## config.mk

```make
export PLATFORM = asap7
export DESIGN_NAME = dsp_ctrl_seq
export DESIGN_NICKNAME = d
export VERILOG_FILES = /design/src/rtl/dsp_ctrl_seq.sv
export SDC_FILE = /design/constraint.sdc
export NUM_CORES = 1
export LEC_CHECK = 0
export BUFFER_PORTS_ARGS = -buffer_cell BUFx2_ASAP7_75t_R
export CAP_MARGIN = 20
export CORE_UTILIZATION = 43
export CORNER = BC
export DETAILED_ROUTE_END_ITERATION = 8
export PLACE_DENSITY = 0.76
export SLEW_MARGIN = 20
export SYNTH_ARGS = -nofsm -noshare
export SYNTH_HDL_FRONTEND = slang
export SYNTH_SLANG_ARGS = --single-unit
```

## constraint.sdc

```tcl
# times in ps, capacitances in fF
create_clock -name clk -period 250 [get_ports clk]
set_clock_uncertainty 10 [all_clocks]
set_input_delay 37.5 -clock clk [delete_from_list [all_inputs] [get_ports clk]]
set_output_delay 37.5 -clock clk [all_outputs]
set_load 1 [all_outputs]
```

## src/rtl/dsp_ctrl_seq.sv

```systemverilog
// -----------------------------------------------------------------------------
// dsp_ctrl_seq
//
// Control sequencer for a DSP multiply-accumulate slice. One accepted start
// runs a MAC of `len` product terms:
//   CLR   : clears the INMODE and P registers for one cycle
//   FIRST : first term, P <= M
//   ACC   : remaining terms, P <= P + M
//   DRAIN : waits PIPE_LAT cycles for the slice pipeline to empty
//   DONE  : one-cycle done pulse
// Terms are consumed only on cycles where sample_vld is high. A low
// sample_vld stalls the run.
//
// Ports
//   clk        rising-edge clock
//   RSTn       asynchronous active-low reset
//   start      run request, only looked at in IDLE
//   len        number of product terms, latched on an accepted start
//   use_preadd 1 = (D+/-A)*B, 0 = A*B, latched on an accepted start
//   sub_mode   1 = pre-adder computes D-A, latched on an accepted start
//   sample_vld operands are present on A/B/D this cycle
//   sample_rdy term consumed this cycle (combinational)
//   busy       run in progress (CLR through DRAIN)
//   done       one-cycle end-of-run pulse, never together with busy
//   INMODE     slice INMODE, constant for the whole run
//   OPMODE     slice OPMODE
//   ALUMODE    slice ALUMODE, always add (Z + X + Y)
//   CEINMODE   INMODE register clock enable (combinational)
//   CECTRL     OPMODE/ALUMODE register clock enable (combinational)
//   RSTINMODE  clear pulse to the INMODE register
//   RSTP       clear pulse to the P register
//
// PIPE_LAT must be at least 1.
// -----------------------------------------------------------------------------
module dsp_ctrl_seq #(
    parameter int CNT_W    = 8,
    parameter int PIPE_LAT = 4
) (
    input  logic             clk,
    input  logic             RSTn,
    input  logic             start,
    input  logic [CNT_W-1:0] len,
    input  logic             use_preadd,
    input  logic             sub_mode,
    input  logic             sample_vld,
    output logic             sample_rdy,
    output logic             busy,
    output logic             done,
    output logic [4:0]       INMODE,
    output logic [6:0]       OPMODE,
    output logic [3:0]       ALUMODE,
    output logic             CEINMODE,
    output logic             CECTRL,
    output logic             RSTINMODE,
    output logic             RSTP
);

    localparam int DRN_W = (PIPE_LAT > 1) ? $clog2(PIPE_LAT) : 1;
    localparam logic [DRN_W-1:0] DRN_LOAD = DRN_W'(PIPE_LAT - 1);

    localparam logic [6:0] OPM_FIRST = 7'b0000101;  // Z=0, X/Y=M
    localparam logic [6:0] OPM_ACC   = 7'b0100101;  // Z=P, X/Y=M

    typedef enum logic [2:0] {
        S_IDLE,
        S_CLR,
        S_FIRST,
        S_ACC,
        S_DRAIN,
        S_DONE
    } state_t;

    state_t           state_q, state_d;
    logic [CNT_W-1:0] len_q, len_d;
    logic [CNT_W-1:0] cnt_q, cnt_d;
    logic [DRN_W-1:0] drn_q, drn_d;
    logic [4:0]       inmode_q, inmode_d;
    logic [6:0]       opmode_q, opmode_d;
    logic             busy_q, busy_d;
    logic             done_q, done_d;
    logic             clr_q, clr_d;
    logic             term_phase;

    assign term_phase = (state_q == S_FIRST) || (state_q == S_ACC);

    // Term handshake and slice clock enables follow sample_vld directly so a
    // stalled cycle neither consumes a sample nor clocks the slice registers.
    assign sample_rdy = term_phase && sample_vld;
    assign CEINMODE   = sample_rdy;
    assign CECTRL     = sample_rdy;

    always_ff @(posedge clk or negedge RSTn) begin
        if (!RSTn) begin
            state_q  <= S_IDLE;
            len_q    <= '0;
            cnt_q    <= '0;
            drn_q    <= '0;
            inmode_q <= '0;
            opmode_q <= '0;
            busy_q   <= 1'b0;
            done_q   <= 1'b0;
            clr_q    <= 1'b0;
        end else begin
            state_q  <= state_d;
            len_q    <= len_d;
            cnt_q    <= cnt_d;
            drn_q    <= drn_d;
            inmode_q <= inmode_d;
            opmode_q <= opmode_d;
            busy_q   <= busy_d;
            done_q   <= done_d;
            clr_q    <= clr_d;
        end
    end

    always_comb begin
        state_d  = state_q;
        len_d    = len_q;
        cnt_d    = cnt_q;
        drn_d    = drn_q;
        inmode_d = inmode_q;

        case (state_q)
            S_IDLE: begin
                if (start) begin
                    len_d = len;
                    // INMODE is fixed at start so it stays put for the run.
                    if (!use_preadd) begin
                        inmode_d = 5'b00000;
                    end else if (sub_mode) begin
                        inmode_d = 5'b01100;
                    end else begin
                        inmode_d = 5'b00100;
                    end
                    state_d = S_CLR;
                end
            end
            S_CLR: begin
                cnt_d   = len_q;
                state_d = (len_q != '0) ? S_FIRST : S_DONE;
            end
            S_FIRST, S_ACC: begin
                if (sample_vld) begin
                    cnt_d = cnt_q - CNT_W'(1);
                    if (cnt_q == CNT_W'(1)) begin
                        state_d = S_DRAIN;
                        drn_d   = DRN_LOAD;
                    end else begin
                        state_d = S_ACC;
                    end
                end
            end
            S_DRAIN: begin
                if (drn_q == '0) begin
                    state_d = S_DONE;
                end else begin
                    drn_d = drn_q - DRN_W'(1);
                end
            end
            S_DONE: begin
                state_d = S_IDLE;
            end
            default: begin
                state_d = S_IDLE;
            end
        endcase

        // Registered outputs are decoded from the next state so they line up
        // with the state they describe.
        busy_d   = (state_d == S_CLR) || (state_d == S_FIRST) ||
                   (state_d == S_ACC) || (state_d == S_DRAIN);
        done_d   = (state_d == S_DONE);
        clr_d    = (state_d == S_CLR);
        opmode_d = 7'b0000000;
        if (state_d == S_FIRST) begin
            opmode_d = OPM_FIRST;
        end else if (state_d == S_ACC) begin
            opmode_d = OPM_ACC;
        end
    end

    assign busy      = busy_q;
    assign done      = done_q;
    assign INMODE    = inmode_q;
    assign OPMODE    = opmode_q;
    assign ALUMODE   = 4'b0000;  // plain add in every state
    assign RSTINMODE = clr_q;
    assign RSTP      = clr_q;

endmodule

```

* Yosys cells after proc, flatten, opt, wreduce, memory -nomap -nowiden
Index checks and enable logic that the tools add are counted.
Operators by class: add/subtract/negate cells 2, eq/ne operators 13, muxes and demuxes 16, reduce and logical (&&, ||, !) cells 14
Operators with widths (count):
- 8-bit case mux with 2 select lines | 1
- 3-bit 2-to-1 mux | 5
- 3-bit by 2-bit == test with 1-bit output (second input constant) | 4
- 6-bit 2-to-1 mux | 2
- 3-bit case mux with 4 select lines | 1
- 3-bit == test (second input constant) | 3
- 8-bit by 1-bit == test with 1-bit output (second input constant) | 1
- 4-bit 2-to-1 mux | 2
- 8-bit 2-to-1 mux | 1
- 8-bit nonzero test | 1
- 8-bit by 1-bit subtractor with 8-bit output (second input constant) | 1
- 3-bit by 1-bit == test with 1-bit output (second input constant) | 2
- 2-bit 2-to-1 mux | 3
- 2-bit inequality test (second input constant) | 3
- 1-bit logical OR | 4
- 2-bit case mux with 2 select lines | 1
- 2-bit AND reduction | 2
- 4-bit AND reduction | 1
- 2-bit nonzero test | 2
- 3-bit zero test | 1
- 2-bit zero test | 1
- 2-bit OR reduction | 1
- 2-bit by 1-bit subtractor with 2-bit output (second input constant) | 1
- 1-bit logical AND | 1
Word-level totals: register bits 36, word-level logic and storage cells 54

* Logic depth before layout (Yosys ltp)
Gate-level depths: netlist of the first run.
word-level depth 8, depth in mapped cells 6

* Least setup slack after synthesis of the first run
Ideal clock, no wire load.
kind reg-to-reg, start point register cnt_q[5], end point register drn_q[0], library setup time 14.6 ps, data arrival time 180.9 ps, data required time 225.4 ps, setup slack 44.4 ps, stages on the path, launching flop included 7, buffers on the path 1, clock period less this slack 205.6 ps, path through DFFASRHQNx1 -> AND4x1 -> AND5x1 -> AO221x1 -> BUFx6f -> OA211x2 -> OA21x2
Between the ends: word-level cells in the longest chain between the ends 3
RTL lines:
- start, declared | line 75 | logic [CNT_W-1:0] cnt_q, cnt_d;
- start signal, assigned | line 106 | cnt_q <= cnt_d;
- 8-bit by 1-bit == test with 1-bit output | line 145 | if (cnt_q == CNT_W'(1)) begin
- 2-bit inequality test (no line)
- 4-bit AND reduction (no line)
- end signal, assigned | line 107 | drn_q <= drn_d;
- end, declared | line 76 | logic [DRN_W-1:0] drn_q, drn_d;
Every way passes these cells. A chain may end at the register's enable or synchronous reset.

* Worst setup path in the final report of the first run
Ends and elaborated chain as after synthesis.

==> impl_metrics.toml, run 1 <==
[run_status]
status = "finished, final reports clean"

[clock_tree]
cts_setup_buffers = 0
cts_num_sinks = 27
ctsHtreeMaxLevel = 1
cts-root-buf = "BUFx2"
cts_hold_buf = 9
clk_pin_slew_ps = 34
clk_latency_ps = 38
numCtsBuffers = 3
cts_tree = "done"
cts_resized = 0
cts_buffer_depth = 2

[critical_path]
worst-setup-path-type = "register to register"
worstPathMaxFanout = 6
cp_cell_sequence = "AND4x1 -> AND5x1 -> AO221x1 -> OA211x2 -> OA21x2"
timing.critical_path.from = "cnt_q[5]"
critical_path.top_delay_family = "compound AO/OA/AOI/OAI gates"
critPathArrivalTime_ps = 227
regToRegStartpoint = "cnt_q[5]"
critPathLaunchType = "register"
critical_path.max_stage_delay_ps = 60
critPathSlowestCell = "DFFASRHQNx1"
cp_num_buf_inv = 0
end_kind = "register"
cp_data_required_time_ps = 266

[finish]
syn2layout_area_growth_pct = 19.40
layout-drive-gt1-share_pct = 33.02
final_nets = 227
finalNonFillerCells = 264
diodes = 0
fin_util_pct = 52.91

[pwr]
powerDensity_nw_per_um2 = 20710
power.leakage_nw = 13.97
peakVddDrop_mv = 4.381

[sta]
maxClockFrequency_mhz = 4737
max_slew_margin_pct = 72.82
finalCriticalPeriod_ps = 211.1
setup_viol = 0
tightest_slew_ps = 86.98
hold_ws_ps = 4.253
final_max_slew_viol_count = 0
final_hold_viol_count = 0
rsz0062_at_grt = "no"
finalSetupTns_ps = 0
period_share_pct = 84.44

[global_route]
grt_max_degree = 28
grt_pass1_wl_um = 638
grt-busiest-layer = "M2"
gr-usage-m2_pct = 12.31
m4_usage_pct = 1.964
grt_usage_pct = 5.762
grt_pass1_vias = 1501
grt_overflow = 0
use_m3_pct = 11.96

[die]
dieArea_um2 = 84.29
die_w_um = 9.181
rows = 26
start_util_pct = 44.32
die_height_um = 9.181
core-area_um2 = 50.04
pin_count = 37

[placement]
placedCellCount = 251
io_buffers = 25
dp_hpwl_um = 295.5
finalWeightedCongestion = 0.5421

[detailed_routing]
routed_wl_um = 390
antenna_left = 0
drt_pass1_iterations = 2
wl_per_cell_um = 1.477
num_vias = 1471
viasPerCell = 5.572
drcViolationCount = 0
drt_iter0_drc = 38

[logic_synthesis]
ys.flop_type = "DFFASRHQNx1"
yosys_warnings = 1
netlist_area_um2 = 22.18
yosysSeqAreaShare_pct = 46.15
ys_types = 30
syn_inst = 159
avgSynthCellArea_um2 = 0.1395
async_flop_share_pct = 100.0
ys_seq_elements = 27

[hold_path]
hp-start = "sub_mode"
hold_path.class = "input pin to register"

[job]
maxCapViolCount = 0
## final timing paths
| path | end | slack, ps | cells after the start |
|---|---|---|---|
| max in group asynchronous | drn_q[0] | 200 | 2 |
| worst max register to register | drn_q[0] | 39 | 5 |
| min in group asynchronous | len_q[7] | 9 | 2 |
| worst min-delay path | INMODE[3] | 4 | 4 |
| worst min register to register | INMODE[3] | 30 | 1 |
| worst max-delay path | drn_q[0] | 39 | 5 |
## kinds of logic after synthesis
| family | count (synthesis) | synth area share, % |
|---|---|---|
| other | 2 | 0.3945 |
| AND/OR/NAND/NOR | 47 | 19.86 |
| buffers and inverters | 40 | 12.10 |
| AO/OA/AOI/OAI | 42 | 20.78 |
| flip-flops | 27 | 46.15 |
| XOR/XNOR | 1 | 0.7232 |
## synth_stat cells (all sizes together) (2+ instances only)
master | count | area [µm²]
DFFASRHQN | 27 | 10.24
BUF | 23 | 1.895
INV | 17 | 0.7873
AO21 | 16 | 1.414
NOR2 | 12 | 1.050
OA21 | 11 | 1.123
AND2 | 7 | 0.6124
NAND2 | 7 | 0.6124
AND3 | 6 | 0.5540
AND4 | 5 | 0.5249
OAI22 | 5 | 0.7290
OR3 | 4 | 0.3645
AND5 | 3 | 0.3499
AOI21 | 3 | 0.3499
AOI211 | 2 | 0.3499
OA211 | 2 | 0.2333
OR2 | 2 | 0.1750
## metrics by stage
| step | total power [mW] | instance area [µm²] | setup WS [ps] |
|---|---|---|---|
| detailed placement | 0.4551 | 25.37 | 45.00 |
| CTS | 0.5480 | 26.48 | 38.81 |
| finish | 0.5484 | 26.48 | 38.89 |
| global route | 0.5652 | 26.48 | 33.18 |
| global placement | 0.4528 | 25.37 | 48.05 |
| floorplan | 0.4302 | 23.75 | 44.42 |
## worst min-delay path: stages
cell	delay, ps
BUFx2	10
AND3x1	10
INVx1	6
OAI21x1	5
## registers in the layout (all words and copies together), names as in the netlist
signal,cells
done,1
OPMODE,2
len_q,8
RSTINMODE,1
state_q,2
busy,1
INMODE,2
cnt_q,8
drn_q,2
## layout make-up
| cell class | instances | area (µm²) |
|---|---|---|
| sequential | 27 | 10.24 |
| fill | 274 | 23.56 |
| multi-input combinational | 90 | 9.171 |
| tie | 38 | 1.662 |
| clock buffer | 4 | 0.4520 |
| tap | 52 | 1.516 |
| inverter | 17 | 0.7873 |
| timing repair buffer | 36 | 2.654 |
## power breakdown
part           switching [mW]  internal [mW]
Sequential             0.0423          0.189
Clock                  0.0501         0.0438
Combinational           0.110          0.113
Total                   0.202          0.346
## layout by cell type (no fill, tap or decap), types with 4 or more instances in the layout
| cell type | count |
|---|---|
| AND2x2 | 7 |
| AND3x1 | 4 |
| AND4x1 | 4 |
| AO21x1 | 15 |
| BUFx2 | 37 |
| DFFASRHQNx1 | 27 |
| INVx1 | 16 |
| NAND2x1 | 7 |
| NOR2x1 | 12 |
| OA21x2 | 11 |
| OAI22x1 | 5 |
| TIEHIx1 | 27 |
| TIELOx1 | 11 |
## layer usage
layer / routed length, µm / up-vias
M4: 31 / 16
M7: 0 / -
M1: - / 586
M5: 10 / 0
M2: 151 / 790
M6: 0 / 0
M3: 197 / 79
No activity file was read; power rests on OpenSTA's default activity.
==> run 2, diff against run 1 <==
clock period = 210 ps   (was 250 ps; I/O delays follow)
==> run 2 against run 1 <==
  * Worst setup slack lost 32 ps
  * Sequential cell count is the same
  * Die area is the same
  * Cell area grew 2.1%
  * Maximum frequency grew 4.1%
  * Sequential power grew 12%
  * Critical path depth is the same
  * Utilization grew 1.1 points
  * Hold slack lost 2.6 ps
==> impl_metrics.toml, run 2 (synthesis results as in run 1) <==
[run_status]
status = "finished, final reports clean"

[finish]
final_common_cell = "BUFx2"
final_nets = 235
layout-drive-gt1-share_pct = 35.45
reg.largest.list = "cnt_q (8), len_q (8)"
finalNonFillerCells = 272
fillCellCount = 274
final_cell_mix = "BUFx2 (40), DFFASRHQNx1 (27), TIEHIx1 (27), INVx1 (16), AO21x1 (15)"
diodes = 0
syn2layout_area_growth_pct = 21.96

[clock_tree]
cts_num_sinks = 27
cts-root-buf = "BUFx2"
clk_pin_slew_ps = 32
numCtsBuffers = 3
cts_tree = "done"
clk_latency_ps = 37
cts_buffer_depth = 2
ctsHtreeMaxLevel = 1
cts_setup_buffers = 0

[detailed_routing]
drt_iter0_drc = 42
viasPerCell = 5.592
num_vias = 1521
routed_wl_um = 380
antenna_left = 0
drt_pass1_iterations = 3
drcViolationCount = 0
wl_per_cell_um = 1.397

[sta]
tightest_slew_ps = 85.15
period_share_pct = 96.57
setup_viol = 0
final_max_slew_viol_count = 0
max_slew_margin_pct = 73.39
finalSetupTns_ps = 0
finalCriticalPeriod_ps = 202.8
rsz0062_at_grt = "no"
maxClockFrequency_mhz = 4931
final_hold_viol_count = 0
hold_ws_ps = 1.652

[global_route]
grt_usage_pct = 5.798
grt_pass1_wl_um = 651
grt_pass1_vias = 1442
grt_max_degree = 28
grt_overflow = 0

[critical_path]
end_kind = "register"
reg2reg_depth = 5
cp_data_required_time_ps = 226
cp_cell_sequence = "AND4x1 -> AND5x1 -> AO221x1 -> OA211x2 -> OA21x2"
critPathSlowestCell = "DFFASRHQNx1"
critPathArrivalTime_ps = 219
worstPathMaxFanout = 4
critical_path.top_delay_family = "compound AO/OA/AOI/OAI gates"
critPathLaunchType = "register"
cp_num_cells = 5
critical_path.max_stage_delay_ps = 55
cp_num_buf_inv = 0
worst-setup-path-type = "register to register"

[die]
rows = 26
die_height_um = 9.181
start_util_pct = 44.32
dieArea_um2 = 84.29
die_w_um = 9.181
core-area_um2 = 50.04
pin_count = 37

[pwr]
power_frac_seq_pct = 40.1
peakVddDrop_mv = 4.863
powerDensity_nw_per_um2 = 23980
p_sw_mw = 0.2407
clkPwrFrac_pct = 12.7
power.leakage_nw = 14.53
cell_internal_pwr_mw = 0.4078
switching_share_pct = 37.12
comb_power_share_pct = 47.2

[hold_path]
hold_path.class = "input pin to register"
hold_depth = 4

[job]
maxCapViolCount = 0

[placement]
finalWeightedCongestion = 0.5424
io_buffers = 25
placedCellCount = 257
dp_hpwl_um = 286.8
-- run 2: cell types whose count changed in the layout (fill, tap and decap cells not counted) --
cell	before	now
BUFx3	2	7
BUFx2	37	40
BUFx12	1	0
BUFx6f	0	1
-- run 2: routing by layer --
metal  wire length (µm)  track usage, %  share of wire (%)  up-vias
M5                    8           1.201                2.1        0
M4                   35           2.347                9.2       15
M6                    0               0                  0        0
M2                  148           12.94                 39      824
M7                    0               0                  0        -
M1                    -               -                  -      602
M3                  187           11.63                 49       80
-- run 2: worst paths after layout --
| path | slack (ps) | startpoint | end |
|---|---|---|---|
| setup / recovery | 7 | cnt_q[2] | drn_q[0] |
| hold / removal | 2 | len[0] | len_q[0] |
| setup reg to reg | 7 | cnt_q[2] | drn_q[0] |
| hold reg to reg | 29 | cnt_q[7] | cnt_q[7] |
| max in group asynchronous | 167 | RSTn | cnt_q[1] |
| min in group asynchronous | 3 | RSTn | INMODE[3] |
-- run 2: timing repair --
action | CTS | global route
endpoints found under the hold margin | 36 | 1
gates resized for setup | 0 | 0
hold buffers | 10 | 1
-- run 2: final cells by class --
type / count / area [µm²] / share of cell area [%]
flip-flops and latches: 27 / 10.24 / 37.84
inverters: 17 / 0.7873 / 2.911
multi-input cells: 90 / 9.171 / 33.91
well taps: 52 / 1.516 / 5.606
clock buffers: 4 / 0.2916 / 1.078
tie cells: 38 / 1.662 / 6.146
repair buffers: 44 / 3.383 / 12.51
-- run 2: power by group through the flow --
| stage | combinational, mW | sequential (mW) | clock, mW |
|---|---|---|---|
| after floorplan | 0.239 | 0.274 | 0 |
| after global placement | 0.300 | 0.265 | 0 |
| after detailed placement | 0.300 | 0.266 | 0 |
| after CTS | 0.306 | 0.260 | 0.0843 |
| after global routing | 0.320 | 0.263 | 0.0879 |
| final | 0.306 | 0.260 | 0.0821 |
-- run 2: through the flow --
stage	power, mW	worst slack [ps]	cell area (µm²)	util [%]
6_report	0.6485	7.196	27.05	54.05
2_1_floorplan	0.5122	4.424	23.75	-
4_1_cts	0.6504	6.529	26.97	53.90
3_3_place_gp	0.5650	12.16	25.95	51.86
5_1_grt	0.6712	2.871	27.05	54.05
3_5_place_dp	0.5666	11.02	25.95	51.86
-- run 2: tightest hold or removal path, delay by kind of cell --
kind / cells / cell delay (ps)
compound gates: 1 / 11
buf+inv: 2 / 16
simple gates: 1 / 6
==> run 3, diff against run 2 <==
GPL_TIMING_DRIVEN = 0   (was default)
SETUP_SLACK_MARGIN = 30.0   (was default)
==> run 3 against run 2 <==
  * Cell area grew 18%
  * Sequential power is essentially flat
  * Non-clock buffer count grew 39
  * Utilization grew 9.9 points
  * Power grew 17%
  * Largest power group unchanged
==> impl_metrics.toml, run 3 (synthesis results as in run 1) <==
[detailed_routing]
routed_wl_um = 424
drcViolationCount = 0
num_vias = 1714
viasPerCell = 5.511
drt_iter0_drc = 37
wl_per_cell_um = 1.363
antenna_left = 0
drt_pass1_iterations = 3

[finish]
final_common_cell = "BUFx2"
final_cell_mix = "BUFx2 (47), DFFASRHQNx1 (27), TIEHIx1 (27), BUFx3 (21), BUFx6f (18)"
diodes = 0
final_nets = 274
reg.largest.list = "cnt_q (8), len_q (8)"
layout-drive-gt1-share_pct = 46.72
syn2layout_area_growth_pct = 44.38
finalNonFillerCells = 311

[global_route]
grt_usage_pct = 6.382
grt_pass1_vias = 1567
grt_max_degree = 28
grt_pass1_wl_um = 715
grt_overflow = 0

[clock_tree]
numCtsBuffers = 3
ctsHtreeMaxLevel = 1
cts_num_sinks = 27
cts_tree = "done"
cts-root-buf = "BUFx2"
clk_latency_ps = 38
cts_buffer_depth = 2
clk_pin_slew_ps = 33

[critical_path]
worst-setup-path-type = "register to register"
end_kind = "register"
critPathLaunchType = "register"
critical_path.max_stage_delay_ps = 51
cp_data_required_time_ps = 226
worstPathMaxFanout = 3
critPathArrivalTime_ps = 218
cp_cell_sequence = "AND4x1 -> AND5x2 -> AO221x1 -> BUFx6f -> OA211x2 -> OA21x2"
critPathSlowestCell = "DFFASRHQNx1"

[die]
die_height_um = 9.181
pin_count = 37
start_util_pct = 44.32
rows = 26
core-area_um2 = 50.04
die_w_um = 9.181
dieArea_um2 = 84.29

[pwr]
powerDensity_nw_per_um2 = 23800
power.leakage_nw = 20.84
peakVddDrop_mv = 4.834
power_mw = 0.7619

[job]
maxCapViolCount = 0

[sta]
maxClockFrequency_mhz = 4946
tightest_slew_ps = 89.00
final_max_slew_viol_count = 0
setup_viol = 0
max_slew_margin_pct = 72.19
hold_ws_ps = 1.302
rsz0062_at_grt = "yes"
finalCriticalPeriod_ps = 202.2
final_hold_viol_count = 0
layout_setup_ws_ps = 7.813
period_share_pct = 96.28

[placement]
dp_hpwl_um = 292.8
finalWeightedCongestion = 0.5274
dp_slack_ps = -0.2349
io_buffers = 25
placedCellCount = 272

[hold_path]
hold_path.class = "input pin to async pin"

[run_status]
status = "finished, final reports clean"
## run 3: timing repair
action	in CTS	in global routing
hold buffers	10	1
setup buffers	19	5
endpoints found under the setup margin	17	27
pin swaps	5	3
cloned	0	0
resized for setup	24	10
endpoints found under the hold margin	36	1
## run 3: worst max-delay path: cells and delay by family, from the launching register on
kind | cells | cell delay, ps
and+or+nand+nor | 2 | 53
AOI/OAI and AO/OA | 3 | 61
DFF | 1 | 51
buffers and inverters | 1 | 13
## run 3: path summary, 6_finish.rpt
kind | start | to | slack (ps) | cells past startpoint
max in group asynchronous | RSTn | OPMODE[2] | 166 | 2
min in group clk | sample_vld | OPMODE[5] | 2 | 2
worst max-delay path | cnt_q[2] | drn_q[0] | 8 | 6
worst min-delay path | RSTn | INMODE[3] | 1 | 2
worst min register to register | cnt_q[7] | cnt_q[7] | 29 | 1
worst max register to register | cnt_q[2] | drn_q[0] | 8 | 6
## run 3: area by class of cell
cell class              count  area (µm²)
plain buffers              23       2.333
clock buffers               4      0.2916
fillers                   269       18.02
inverters                  17      0.7873
multi-input cells          90       9.812
flip-flops and latches     27       10.24
well taps                  52       1.516
tie cells                  38       1.662
repair buffers             60       5.380
## run 3: metal layers
metal / up-vias / track usage, % / routed length, µm
M1: 680 / - / -
M5: 0 / 1.502 / 9
M3: 103 / 12.58 / 213
M2: 915 / 14.74 / 165
M4: 16 / 2.155 / 37
M6: 0 / 0 / 0
M7: - / 0 / 0
## run 3: through the flow
step / utilization (%) / instance area [µm²] / TNS [ps]
after CTS: 61.98 / 31.01 / 0
after detailed placement: 54.25 / 27.15 / -0.2349
after global placement: 54.25 / 27.15 / -1.822
after global routing: 63.99 / 32.02 / 0
after floorplan: - / 23.81 / 0
final: 63.99 / 32.02 / 0
## run 3: where the power goes
part           switching, mW  internal [mW]  leakage, nW  total, mW
registers             0.0317          0.225         3.23      0.257
clock network         0.0576         0.0257        0.174     0.0832
logic                  0.179          0.242         17.4      0.422
total                  0.268          0.493         20.8      0.762
